[config.mk]
export PLATFORM = asap7
export DESIGN_NAME = usb_rx_byte_assembler
export DESIGN_NICKNAME = d
export VERILOG_FILES = /design/src/rtl/usb_rx_byte_assembler.sv
export SDC_FILE = /design/constraint.sdc
export NUM_CORES = 1
export LEC_CHECK = 0
export BUFFER_PORTS_ARGS = -buffer_cell BUFx2_ASAP7_75t_R
export CAP_MARGIN = 30
export CORE_MARGIN = 1.5
export CORE_UTILIZATION = 30
export CORNER = BC
export DETAILED_ROUTE_END_ITERATION = 8
export GPL_TIMING_DRIVEN = 0
export SETUP_SLACK_MARGIN = 15.0
export SLEW_MARGIN = 10
export SYNTH_ARGS = -nofsm -noshare
export SYNTH_HDL_FRONTEND = slang
export SYNTH_SLANG_ARGS = --single-unit
[constraint.sdc]
# times in ps, capacitances in fF
create_clock -name clk -period 230 [get_ports clk]
set_input_delay 11.5 -clock clk [delete_from_list [all_inputs] [get_ports clk]]
set_output_delay 11.5 -clock clk [all_outputs]
set_load 2 [all_outputs]
[src/rtl/usb_rx_byte_assembler.sv]
// usb_rx_byte_assembler: SYNC detection, bit unstuffing and LSB-first byte assembly for the USB FS receive path
module usb_rx_byte_assembler #(
    parameter logic [7:0] SYNC_BYTE = 8'h80,
    parameter int STUFF_LEN = 6
) (
    input  logic       clk,
    input  logic       n_rst,
    input  logic       d_orig,
    input  logic       shift_enable,
    input  logic       eop,
    output logic [7:0] rx_data,
    output logic       byte_valid,
    output logic       receiving,
    output logic       rx_error,
    output logic       packet_done
);
    localparam int OW = $clog2(STUFF_LEN + 1);
    localparam logic [OW-1:0] STUFF_MAX = OW'(STUFF_LEN);
    typedef enum logic [2:0] {IDLE, SYNC, DATA, ERROR, EOP_WAIT} state_t;
    state_t state;
    logic [7:0] sr, sr_next;
    logic [2:0] bit_cnt;
    logic [OW-1:0] ones, ones_next;
    logic stuff_hit;
    always_comb begin
        sr_next = {d_orig, sr[7:1]};
        stuff_hit = ones == STUFF_MAX;
        ones_next = !d_orig ? '0 : stuff_hit ? ones : ones + OW'(1);
    end
    always_ff @(posedge clk) begin
        if (!n_rst) begin
            state <= IDLE;
            sr <= '0;
            bit_cnt <= '0;
            ones <= '0;
            rx_data <= '0;
            byte_valid <= 1'b0;
            receiving <= 1'b0;
            rx_error <= 1'b0;
            packet_done <= 1'b0;
        end else begin
            byte_valid <= 1'b0;
            packet_done <= 1'b0;
            if (shift_enable) begin
                case (state)
                    IDLE: if (!eop && !d_orig) begin
                        state <= SYNC;
                        sr <= sr_next;
                        bit_cnt <= 3'd1;
                        ones <= '0;
                        rx_error <= 1'b0;
                        receiving <= 1'b1;
                    end
                    SYNC: if (eop) begin
                        rx_error <= 1'b1;
                        state <= EOP_WAIT;
                    end else begin
                        sr <= sr_next;
                        ones <= ones_next;
                        bit_cnt <= bit_cnt + 3'd1;
                        if (bit_cnt == 3'd7) begin
                            state <= (sr_next == SYNC_BYTE) ? DATA : ERROR;
                            rx_error <= sr_next != SYNC_BYTE;
                        end
                    end
                    DATA: if (eop) begin
                        packet_done <= bit_cnt == 3'd0;
                        rx_error <= bit_cnt != 3'd0;
                        state <= EOP_WAIT;
                    end else if (stuff_hit && !d_orig) begin
                        ones <= '0;
                    end else if (stuff_hit) begin
                        rx_error <= 1'b1;
                        state <= ERROR;
                    end else begin
                        sr <= sr_next;
                        ones <= ones_next;
                        bit_cnt <= bit_cnt + 3'd1;
                        if (bit_cnt == 3'd7) begin
                            rx_data <= sr_next;
                            byte_valid <= 1'b1;
                        end
                    end
                    ERROR: if (eop) state <= EOP_WAIT;
                    EOP_WAIT: if (!eop) begin
                        state <= IDLE;
                        receiving <= 1'b0;
                    end
                    default: state <= IDLE;
                endcase
            end
        end
    end
endmodule

==> results of run 1 <==
kinds of logic after synthesis:
group	count (synthesis)	synth area share, %
AO/OA/AOI/OAI	44	22.4
buffers and inverters	43	11.5
adder cells (fa/ha/maj)	1	0.594
flip-flops	28	36.9
XOR/XNOR	1	0.726
AND/OR/NAND/NOR	61	27.9
per-stage QoR:
stage | utilization [%] | hold WS (ps)
3_5_place_dp | 35.0 | 28.5
3_3_place_gp | 35.0 | 28.9
5_1_grt | 35.8 | 7.11
4_1_cts | 35.8 | 7.14
6_report | 35.8 | 8.13
2_1_floorplan | - | 11.0
layer usage:
| metal | vias up | routed length (um) | GRT usage, % |
|---|---|---|---|
| M3 | 69 | 194 | 7.42 |
| M4 | 14 | 17 | 0.443 |
| M5 | 0 | 14 | 1.40 |
| M7 | - | 0 | 0 |
| M2 | 897 | 191 | 9.49 |
| M6 | 0 | 0 | 0 |
| M1 | 669 | - | - |
what timing repair did:
item	4_1_cts	5_1_grt
setup buffers	0	0
hold endpoints to repair	3	0
hold buffers	4	0
setup endpoints to repair	0	0
worst max-delay path, stage by stage, from the launching register on:
cell,delay [ps]
DFFHQNx1,56
INVx1,18
OR3x1,31
NAND3x1,32
BUFx2,32
NAND2x1,8
OA211x2,26
report_power, final:
part	leakage (nW)	switching (mW)	internal, mW
Clock	0.179	0.0604	0.0208
Sequential	4.60	0.00417	0.191
Combinational	11.2	0.0353	0.0316
synth_stat cells:
| library cell | instances |
|---|---|
| OR5x1 | 2 |
| AND5x2 | 1 |
| OR3x1 | 11 |
| INVx1 | 30 |
| AO32x1 | 3 |
| NAND2x1 | 11 |
| NOR2x2 | 2 |
| OR2x2 | 1 |
| AND5x1 | 3 |
| BUFx3 | 1 |
| OR4x1 | 1 |
| NOR3x1 | 1 |
| AND4x1 | 9 |
| XOR2x2 | 1 |
| AOI21x1 | 2 |
| AO21x1 | 8 |
| BUFx2 | 7 |
| AOI211x1 | 2 |
| NAND3x1 | 2 |
| OAI21x1 | 4 |
| BUFx6f | 3 |
| BUFx4f | 1 |
| MAJx2 | 1 |
| DFFHQNx1 | 28 |
| AND2x2 | 6 |
| NOR2x1 | 3 |
| INVx3 | 1 |
| OA211x2 | 20 |
| AND3x1 | 8 |
| OA21x2 | 5 |
final cells by class:
type,instances,area [um2],share of cell area (%)
multi-input cells,107,11.4,44.6
flip-flops and latches,28,8.16,31.9
well taps,62,1.81,7.07
repair buffers,19,1.39,5.41
inverters,31,1.39,5.41
plain buffers,12,1.15,4.50
clock buffers,3,0.219,0.855
clock inverters,1,0.0729,0.285
worst max path at each step:
stage | to | slack (ps) | depth (start not counted)
2_1_floorplan | rx_data[0] | 40 | 6
3_3_place_gp | rx_data[1] | 24 | 6
3_5_place_dp | rx_data[0] | 23 | 6
4_1_cts | rx_data[0] | 25 | 6
5_1_grt | rx_data[0] | 17 | 6
6_report | rx_data[1] | 25 | 6
sequential cells by signal, indices dropped and copies added (netlist names):
name	flops
byte_valid	1
rx_data	8
ones	3
state	3
receiving	1
sr	7
bit_cnt	3
rx_error	1
packet_done	1
==> results.md, run 1 <==
| Result | Value |
|:---|:---|
| Status | complete, no violations |
| Leakage power | 16.0 nW |
| Combined global-route utilization of all metal layers | 3.87% |
| DP Wirelength | 303 um |
| Htree depth | 1 |
| Number of hold violations in the final report | 0 |
| First-pass GRT wire length | 710 um |
| Number of DRC violations after detailed-routing iteration 0 | 33 |
| Pwr/cell area | 13400 mW/mm2 |
| Clock Path Buffers | 2 |
| DP Cell Count | 255 |
| Via count | 1649 |
| Data required, critical path | 270 ps |
| Setup Total Neg Slack | 0 ps |
| Synth warnings | 1 |
| FF+latch count, synth | 28 |
| Count of maximum capacitance violations | 0 |
| Final weighted congestion of routability-driven global placement | 0.543 |
| Buffer type at the clock tree root | BUFx2 |
| Most frequent cells in the layout | INVx1 (30), BUFx2 (29), DFFHQNx1 (28) |
| Share of the clock period used by the worst path after layout | 89.2% |
| Top cell type by total area after synthesis | DFFHQNx1 |
| Via count of the first global-routing pass | 1504 |
| Die area | 134 um2 |
| CP Capture Type | flip-flop |
| Pin count of the biggest net entering global routing | 17 |
| Summed area of non-filler cells in the final layout | 25.6 um2 |
| CTS clk-pin slew, worst paths | 37 ps |
| Post-route non-filler standard cell count | 263 |
| Worst Reg2Reg Path Length in Cells | 6 |
| Standard cell core area | 71.4 um2 |
| Remaining DRCs | 0 |
| Netlist Area Pre-Place | 22.1 um2 |
| Setup slack of the worst register-to-register path | 25 ps |
| Overall power after layout | 0.343 mW |
| Number of nets still failing antenna checks after routing | 0 |
| Max Slew Vio Count | 0 |
| Count of filler cells inserted in the layout | 358 |
| Port Buf Inserts | 15 |
| Most common cell after layout, fill and taps aside | INVx1 |
| Total number of clock tree sinks | 28 |
| Setup repair after global routing missed its margin | false |
| Worst Setup Path Type | flip-flop to flip-flop |
| Routed wire length | 417 um |
| Launch point of the critical path | ones[0] |
| Y dimension of the die | 11.6 um |
| Worst-case setup margin in the final layout | 24.9 ps |
| Critical path launch point type | flip-flop |
| Top fanout value on the critical path | 10 |
| Number of antenna diodes | 0 |
| Cell count after synthesis | 178 |
| Clock latency of the later-clocked register in the worst-skew pair | 40 ps |
| Initial Util | 31.0% |
| Start of the worst register-to-register path | ones[0] |
| Arrival time at the worst endpoint | 245 ps |
| Final #Nets | 207 |
| Worst Hold Depth | 4 |
| Top achievable clock speed | 4880 MHz |
| Share of post-route cells with drive strength above 1 | 36.3% |
| Path type of the worst min-delay path | input pin to flip-flop |
| Number of buffers added by the clock tree synthesis step | 3 |
| Post-synthesis area per instance | 0.124 um2 |
| Net count after synthesis | 183 |
| Cell types occupying the most area after synthesis | DFFHQNx1 (37%), OA211x2 (11%), INVx1 (5.9%) |
| Hold Crit Endpoint | packet_done |
| Die width | 11.6 um |
| Fin Clk Skew | 4.28 ps |
| Transition time at the pin with the least slew margin | 58.2 ps |
| Pre-CTS WS | 23.1 ps |
| Maximum ir drop on the vdd rail | 0.00276 V |
| Beginning of the worst hold path | shift_enable |
| Number of different library cells in the post-synthesis netlist | 30 |
| Cell row count | 31 |
| Setup violations, final | 0 |
| Worst reg2reg endpoint | rx_data[1] |
| Initial DRT Pass Iterations | 2 |
| Gates resized, CTS repair | 0 |
| Share of synthesized area occupied by flip-flops and latches | 36.9% |
| Grt total ovfl | 0 |
| Routed wire per std cell | 1.59 um |
| Max transition margin | 81.8% |
| Area growth, synth to finish | 15.8% |
| Num ports | 17 |
| Cell area after placement | 25.0 um2 |
| Area share of the largest cell type after synthesis | 36.9% |
| Tmin final | 205 ps |
| Vias per std cell | 6.27 |
| Clock tree from TritonCTS | done |
Power figures use the tool's default switching activity.
==> run 2: changes to the inputs <==
--- a/config.mk
+++ b/config.mk
@@ -7,7 +7,6 @@
 export LEC_CHECK = 0
 export BUFFER_PORTS_ARGS = -buffer_cell BUFx2_ASAP7_75t_R
 export CAP_MARGIN = 30
-export CORE_MARGIN = 1.5
 export CORE_UTILIZATION = 30
 export CORNER = BC
 export DETAILED_ROUTE_END_ITERATION = 8
==> results.md, run 2 (synthesized netlist as in run 1, its figures left out) <==
| Result | Value | vs previous |
|:---|:---|:---|
| Die area | 112 um2 | -17% |
| Initial DRT Pass Iterations | 3 | +1 |
| Max Slew Vio Count | 0 | unchanged |
| Routed wire length | 408 um | -2.2% |
| Maximum single-stage delay on the critical path | 56 ps | about the same |
| Number of hold violations in the final report | 0 | unchanged |
| DP Cell Count | 255 | unchanged |
| Via count | 1626 | -1.4% |
| Register bank with the most flops | rx_data |  |
| Max transition margin | 82.0% | +0.22 points |
| Maximum ir drop on the vdd rail | 0.00279 V | +1.0% |
| Port Buf Inserts | 15 | unchanged |
| Count of maximum capacitance violations | 0 | unchanged |
| Buffers & Inverters on Critical Path | 2 | unchanged |
| Share of the clock period used by the worst path after layout | 89.5% | +0.34 points |
| Grt total ovfl | 0 | unchanged |
| Worst-case setup margin in the final layout | 24.1 ps | -0.785 ps |
| Via count of the first global-routing pass | 1505 | +0.066% |
| First-pass GRT wire length | 681 um | -4.1% |
| Number of DRC violations after detailed-routing iteration 0 | 37 | +12% |
| Gate family responsible for the most delay along the worst path | simple AND/OR/NAND/NOR gates |  |
| Final #Nets | 207 | unchanged |
| CTS clk-pin slew, worst paths | 37 ps | about the same |
| Arrival time at the worst endpoint | 245 ps | about the same |
| Largest registers | rx_data: 8 flops, sr: 7 flops |  |
| Buffer type at the clock tree root | BUFx2 |  |
| Number of antenna diodes | 0 | unchanged |
| Data required, critical path | 269 ps | about the same |
| Flip-flop count of the largest register after layout | 8 | unchanged |
| Pin count of the biggest net entering global routing | 17 | unchanged |
| Die width | 10.6 um | -8.6% |
| Setup Total Neg Slack | 0 ps | unchanged |
| Top fanout value on the critical path | 10 | unchanged |
| Remaining DRCs | 0 | unchanged |
| Worst Setup Path Type | flip-flop to flip-flop |  |
| Gates resized, CTS repair | 0 | unchanged |
| DP Wirelength | 300 um | -0.99% |
| Cell row count | 31 | unchanged |
| Cell area after placement | 25.0 um2 | unchanged |
| WL M4 | 30 um | +76% |
| Htree depth | 1 | unchanged |
| Combined global-route utilization of all metal layers | 4.59% | +0.73 points |
| Most common cell after layout, fill and taps aside | INVx1 |  |
| Clock latency of the later-clocked register in the worst-skew pair | 39 ps | about the same |
| Tmin final | 206 ps | +0.785 ps |
| Num ports | 17 | unchanged |
| Fin Clk Skew | 3.85 ps | -0.426 ps |
| Number of buffers added by the clock tree synthesis step | 3 | unchanged |
| Critical path launch point type | flip-flop |  |
| Initial Util | 31.0% | unchanged |
| Total number of clock tree sinks | 28 | unchanged |
| Leakage power | 16.0 nW | unchanged |
| Share of post-route cells with drive strength above 1 | 36.3% | unchanged |
| Clock Path Buffers | 2 | unchanged |
| Detailed-routing wirelength on M2 | 170 um | -11% |
| CP max stage cell | DFFHQNx1 |  |
| Clock tree from TritonCTS | done |  |
| Most frequent cells in the layout | INVx1 (30), BUFx2 (29), DFFHQNx1 (28) |  |
| Routed wire per std cell | 1.55 um | -2.2% |
| Status | complete, no violations |  |
| Setup repair after global routing missed its margin | false |  |
| Post-route non-filler standard cell count | 263 | unchanged |
| Setup violations, final | 0 | unchanged |
| Standard cell core area | 71.4 um2 | unchanged |
| Transition time at the pin with the least slew margin | 57.5 ps | -0.717 ps |
| Y dimension of the die | 10.6 um | -8.6% |
| Count of filler cells inserted in the layout | 360 | +0.56% |
| Top achievable clock speed | 4860 MHz | -0.38% |
| Vias per std cell | 6.18 | -1.4% |
| Crit path cell chain | INVx1 -> OR3x1 -> NAND3x1 -> BUFx2 -> NAND2x1 -> OA211x2 |  |
| CP Capture Type | flip-flop |  |
| Pre-CTS WS | 22.9 ps | -0.227 ps |
| Length of routed M3 wiring | 196 um | +1.0% |
| Pwr/cell area | 13300 mW/mm2 | -0.44% |
| Number of nets still failing antenna checks after routing | 0 | unchanged |
| Final weighted congestion of routability-driven global placement | 0.557 | +2.6% |
| Summed area of non-filler cells in the final layout | 25.6 um2 | unchanged |
| Path type of the worst min-delay path | input pin to flip-flop |  |
| Area growth, synth to finish | 15.8% | unchanged |
run 2: cell counts in the layout (fill, tap and decap cells not counted):
No cell type changed its count.
run 2: per-stage QoR:
stage	total power [mW]	util [%]	hold slack, ps
floorplan	0.258	-	11.0
global placement	0.267	35.0	28.7
detailed placement	0.267	35.0	27.7
CTS	0.344	35.8	5.81
global route	0.352	35.8	5.50
finish	0.342	35.8	6.58
run 2: timing repair:
action,CTS,global route
setup endpoints to repair,0,0
endpoints found under the hold margin,3,0
setup buffers,0,0
hold buffers,4,0
run 2: metal layers:
layer  vias up  share of wire [%]  GRT usage (%)
M7           -                  0              0
M6           0                  0              0
M5           0                2.5           1.56
M4          12                7.4          0.840
M3          81                 48           9.28
M2         864                 42           10.5
M1         669                  -              -
run 2: final cells by class:
type	count	area, um2	share of cell area [%]
inverters	31	1.39	5.41
clock inverters	1	0.0729	0.285
plain buffers	12	1.15	4.50
repair buffers	19	1.39	5.41
well taps	62	1.81	7.07
flip-flops and latches	28	8.16	31.9
multi-input cells	107	11.4	44.6
clock buffers	3	0.219	0.855
run 2: power breakdown:
| group | leakage (nW) | total, mW | switching, mW | internal, mW |
|---|---|---|---|---|
| clock | 0.179 | 0.0801 | 0.0593 | 0.0208 |
| sequential | 4.60 | 0.195 | 0.00419 | 0.191 |
| combinational | 11.2 | 0.0665 | 0.0349 | 0.0316 |
run 2: path summary, 6_finish.rpt:
path,start,to,slack [ps],depth (start not counted)
worst max-delay path,ones[0],rx_data[1],24,6
worst min-delay path,shift_enable,packet_done,7,4
worst max register to register,ones[0],rx_data[1],24,6
worst min register to register,receiving,receiving,53,2
run 2: tightest hold or removal path, cell delays in order:
cell and delay, ps:
BUFx2 10, BUFx2 15, BUFx2 14, AND4x1 10
==> run 3: changes to the inputs <==
--- a/config.mk
+++ b/config.mk
@@ -5,6 +5,7 @@
 export SDC_FILE = /design/constraint.sdc
 export NUM_CORES = 1
 export LEC_CHECK = 0
+export ABC_AREA = 1
 export BUFFER_PORTS_ARGS = -buffer_cell BUFx2_ASAP7_75t_R
 export CAP_MARGIN = 30
 export CORE_UTILIZATION = 30
==> results.md, run 3 <==
| Result | Value | vs previous |
|:---|:---|:---|
| Num ports | 17 | unchanged |
| Vias per std cell | 5.37 | -13% |
| Count of filler cells inserted in the layout | 444 | +23% |
| Share of synthesized area occupied by flip-flops and latches | 29.9% | -7.1 points |
| Worst reg2reg endpoint | sr[7] |  |
| Initial Util | 30.4% | -0.53 points |
| Setup violations, final | 0 | unchanged |
| Most used DFF post-synth | DFFHQNx1 |  |
| Via count of the first global-routing pass | 1636 | +8.7% |
| Beginning of the worst hold path | shift_enable |  |
| Y dimension of the die | 11.5 um | +9.1% |
| Path type of the worst min-delay path | input pin to flip-flop |  |
| Setup repair after global routing missed its margin | false |  |
| Most frequent cells in the layout | INVx1 (33), DFFHQNx1 (28), BUFx2 (23) |  |
| Worst Hold Depth | 3 | -1 |
| Die area | 133 um2 | +19% |
| Dominant combinational cell family by area after synthesis | simple AND/OR/NAND/NOR gates |  |
| Via count | 1655 | +1.8% |
| Max Slew Vio Count | 0 | unchanged |
| CP Capture Type | flip-flop |  |
| Routed wire length | 422 um | +3.4% |
| Arrival time at the worst endpoint | 233 ps | -12 ps |
| Summed area of non-filler cells in the final layout | 31.4 um2 | +23% |
| Cell types occupying the most area after synthesis | DFFHQNx1 (30%), OAI21x1 (9.0%), AOI21x1 (7.3%) |  |
| Compound-cell area share of the yosys netlist | 20.5% | -1.8 points |
| Number of buffers added by the clock tree synthesis step | 3 | unchanged |
| Htree depth | 1 | unchanged |
| Setup slack of the worst register-to-register path | 27 ps | +3 ps |
| Number of nets still failing antenna checks after routing | 0 | unchanged |
| Cell count after synthesis | 211 | +19% |
| Xor/xnor share of the synthesized area | 1.76% | +1.0 points |
| Final weighted congestion of routability-driven global placement | 0.515 | -7.6% |
| Number of antenna diodes | 0 | unchanged |
| Post-synthesis area per instance | 0.129 um2 | +4.3% |
| Pwr/cell area | 12900 mW/mm2 | -3.4% |
| Area growth, synth to finish | 14.9% |  |
| Buffer type at the clock tree root | BUFx2 |  |
| Launch point of the critical path | state[0] |  |
| Share of synthesized registers carrying an async set or reset | 0% | unchanged |
| Most common library cells after synthesis | INVx1 (33), DFFHQNx1 (28), OAI21x1 (21) |  |
| Most common cell after layout, fill and taps aside | INVx1 |  |
| Top cell type by total area after synthesis | DFFHQNx1 |  |
| Grt total ovfl | 0 | unchanged |
| Count of maximum capacitance violations | 0 | unchanged |
| Leakage power | 20.1 nW | +26% |
| Simple-Gate Fraction of Synth Area | 37.4% | +9.5 points |
| Number of different library cells in the post-synthesis netlist | 28 | -6.7% |
| Cell row count | 35 | +13% |
| Status | complete, no violations |  |
| Count leader, synth | INVx1 |  |
| Max transition margin | 83.9% | +1.8 points |
| Standard cell core area | 89.8 um2 | +26% |
| Fin Clk Skew | 4.03 ps | +0.181 ps |
| Hold Crit Endpoint | packet_done |  |
| Top fanout value on the critical path | 10 | unchanged |
| Overall power after layout | 0.405 mW | +18% |
| Gates resized, CTS repair | 0 | unchanged |
| Pre-CTS WS | 21.8 ps | -1.03 ps |
| Synth warnings | 1 | unchanged |
| Total number of clock tree sinks | 28 | unchanged |
| Remaining DRCs | 0 | unchanged |
| Register bank with the most flops | rx_data |  |
| Port Buf Inserts | 14 | -1 |
| Number of hold violations in the final report | 0 | unchanged |
| Tmin final | 203 ps | -3.05 ps |
| Routed wire per std cell | 1.37 um | -12% |
| Share of the clock period used by the worst path after layout | 88.2% | -1.3 points |
| Share of synthesized cell area in full adder, half adder and majority cells | 0% | -0.59 points |
| Area share of the largest cell type after synthesis | 29.9% | -7.1 points |
| Netlist Area Pre-Place | 27.3 um2 | +24% |
| Start of the worst register-to-register path | state[0] |  |
| DP Wirelength | 325 um | +8.2% |
| First-pass GRT wire length | 727 um | +6.8% |
| Final #Nets | 244 | +18% |
| Initial DRT Pass Iterations | 2 | -1 |
| Worst Reg2Reg Path Length in Cells | 10 | +4 |
| Transition time at the pin with the least slew margin | 51.6 ps | -5.90 ps |
| Clock Path Buffers | 2 | unchanged |
| Largest registers | rx_data: 8 flops, sr: 7 flops |  |
| Worst-case setup margin in the final layout | 27.1 ps | +3.05 ps |
| Share of post-route cells with drive strength above 1 | 38.2% | +1.9 points |
| Clock tree from TritonCTS | done |  |
| Clock latency of the later-clocked register in the worst-skew pair | 40 ps | about the same |
| Data required, critical path | 261 ps | -9 ps |
| Combined global-route utilization of all metal layers | 4.07% | -0.52 points |
| Top achievable clock speed | 4930 MHz | +1.5% |
| Setup Total Neg Slack | 0 ps | unchanged |
| Critical path launch point type | flip-flop |  |
| Flip-flop count of the largest register after layout | 8 | unchanged |
| Cell area after placement | 30.4 um2 | +22% |
| Number of DRC violations after detailed-routing iteration 0 | 43 | +16% |
| Maximum ir drop on the vdd rail | 0.00268 V | -4.0% |
| CTS clk-pin slew, worst paths | 38 ps | +2 ps |
| Die width | 11.5 um | +9.1% |
| Pin count of the biggest net entering global routing | 17 | unchanged |
| Net count after synthesis | 216 | +18% |
| FF+latch count, synth | 28 | unchanged |
| Worst Setup Path Type | flip-flop to flip-flop |  |
==> run 3: cell types whose count changed after synthesis, moves of 9 or more <==
cell | previous run | this run
OAI21x1 | 4 | 21
AOI21x1 | 2 | 17
NOR2x2 | 2 | 12
NOR2x1 | 3 | 15
NAND3x1 | 2 | 11
AND2x2 | 6 | 19
OA211x2 | 20 | 1
OR3x1 | 11 | 0
==> run 3: how the worst max path moves through the flow <==
stage,end,cells past startpoint,slack (ps)
3_5_place_dp,sr[3],8,22
4_1_cts,sr[3],8,20
2_1_floorplan,bit_cnt[0],8,41
6_report,sr[7],10,27
3_3_place_gp,sr[3],8,22
5_1_grt,sr[4],10,18
==> run 3: critical path, cell delays in order, from the launching register on <==
cell	delay (ps)
DFFHQNx1	43
BUFx6f	18
NAND2x1	15
INVx2	12
NOR2x2	16
NAND2x2	10
AND2x4	19
NAND2x2	15
BUFx12f	19
OAI21x1	11
NOR2x2	7
==> run 3: area by class of cell <==
cell class,count,area (um2),share of cell area [%]
buffer,9,1.30,4.13
clock buffer,3,0.219,0.697
clock inverter,1,0.0729,0.232
inverter,35,1.56,4.97
multi-input combinational,140,16.4,52.2
sequential,28,8.16,26.0
tap,70,2.04,6.50
timing repair buffer,22,1.65,5.25
==> run 3: routing by layer <==
| layer | track usage, % | up-vias | routed length [um] |
|---|---|---|---|
| M1 | - | 715 | - |
| M2 | 9.37 | 891 | 188 |
| M7 | 0 | - | 0 |
| M5 | 0.929 | 0 | 9 |
| M3 | 8.39 | 37 | 208 |
| M6 | 0 | 0 | 0 |
| M4 | 0.957 | 12 | 16 |
==> run 3: through the flow <==
stage	cells	hold slack, ps	utilization [%]
after detailed placement	295	29.3	33.8
after floorplan	211	15.3	-
after CTS	304	0.794	34.6
final	308	1.83	35.0
after global routing	308	0.645	35.0
after global placement	295	29.2	33.8
==> run 3: report_power, final <==
part | internal (mW) | leakage (nW) | switching [mW]
logic | 0.0494 | 15.3 | 0.0698
registers | 0.195 | 4.60 | 0.00816
clock network | 0.0208 | 0.179 | 0.0613
==> run 3: cells by family after synthesis <==
family	Yosys count
flops	28
xor+xnor	3
simple gates	87
buf+inv	44
compound gates	49
==> run 3: timing repair <==
item	CTS	global route
hold buffers	5	0
endpoints found under the setup margin	0	9
setup buffers	0	3
hold endpoints to repair	4	0
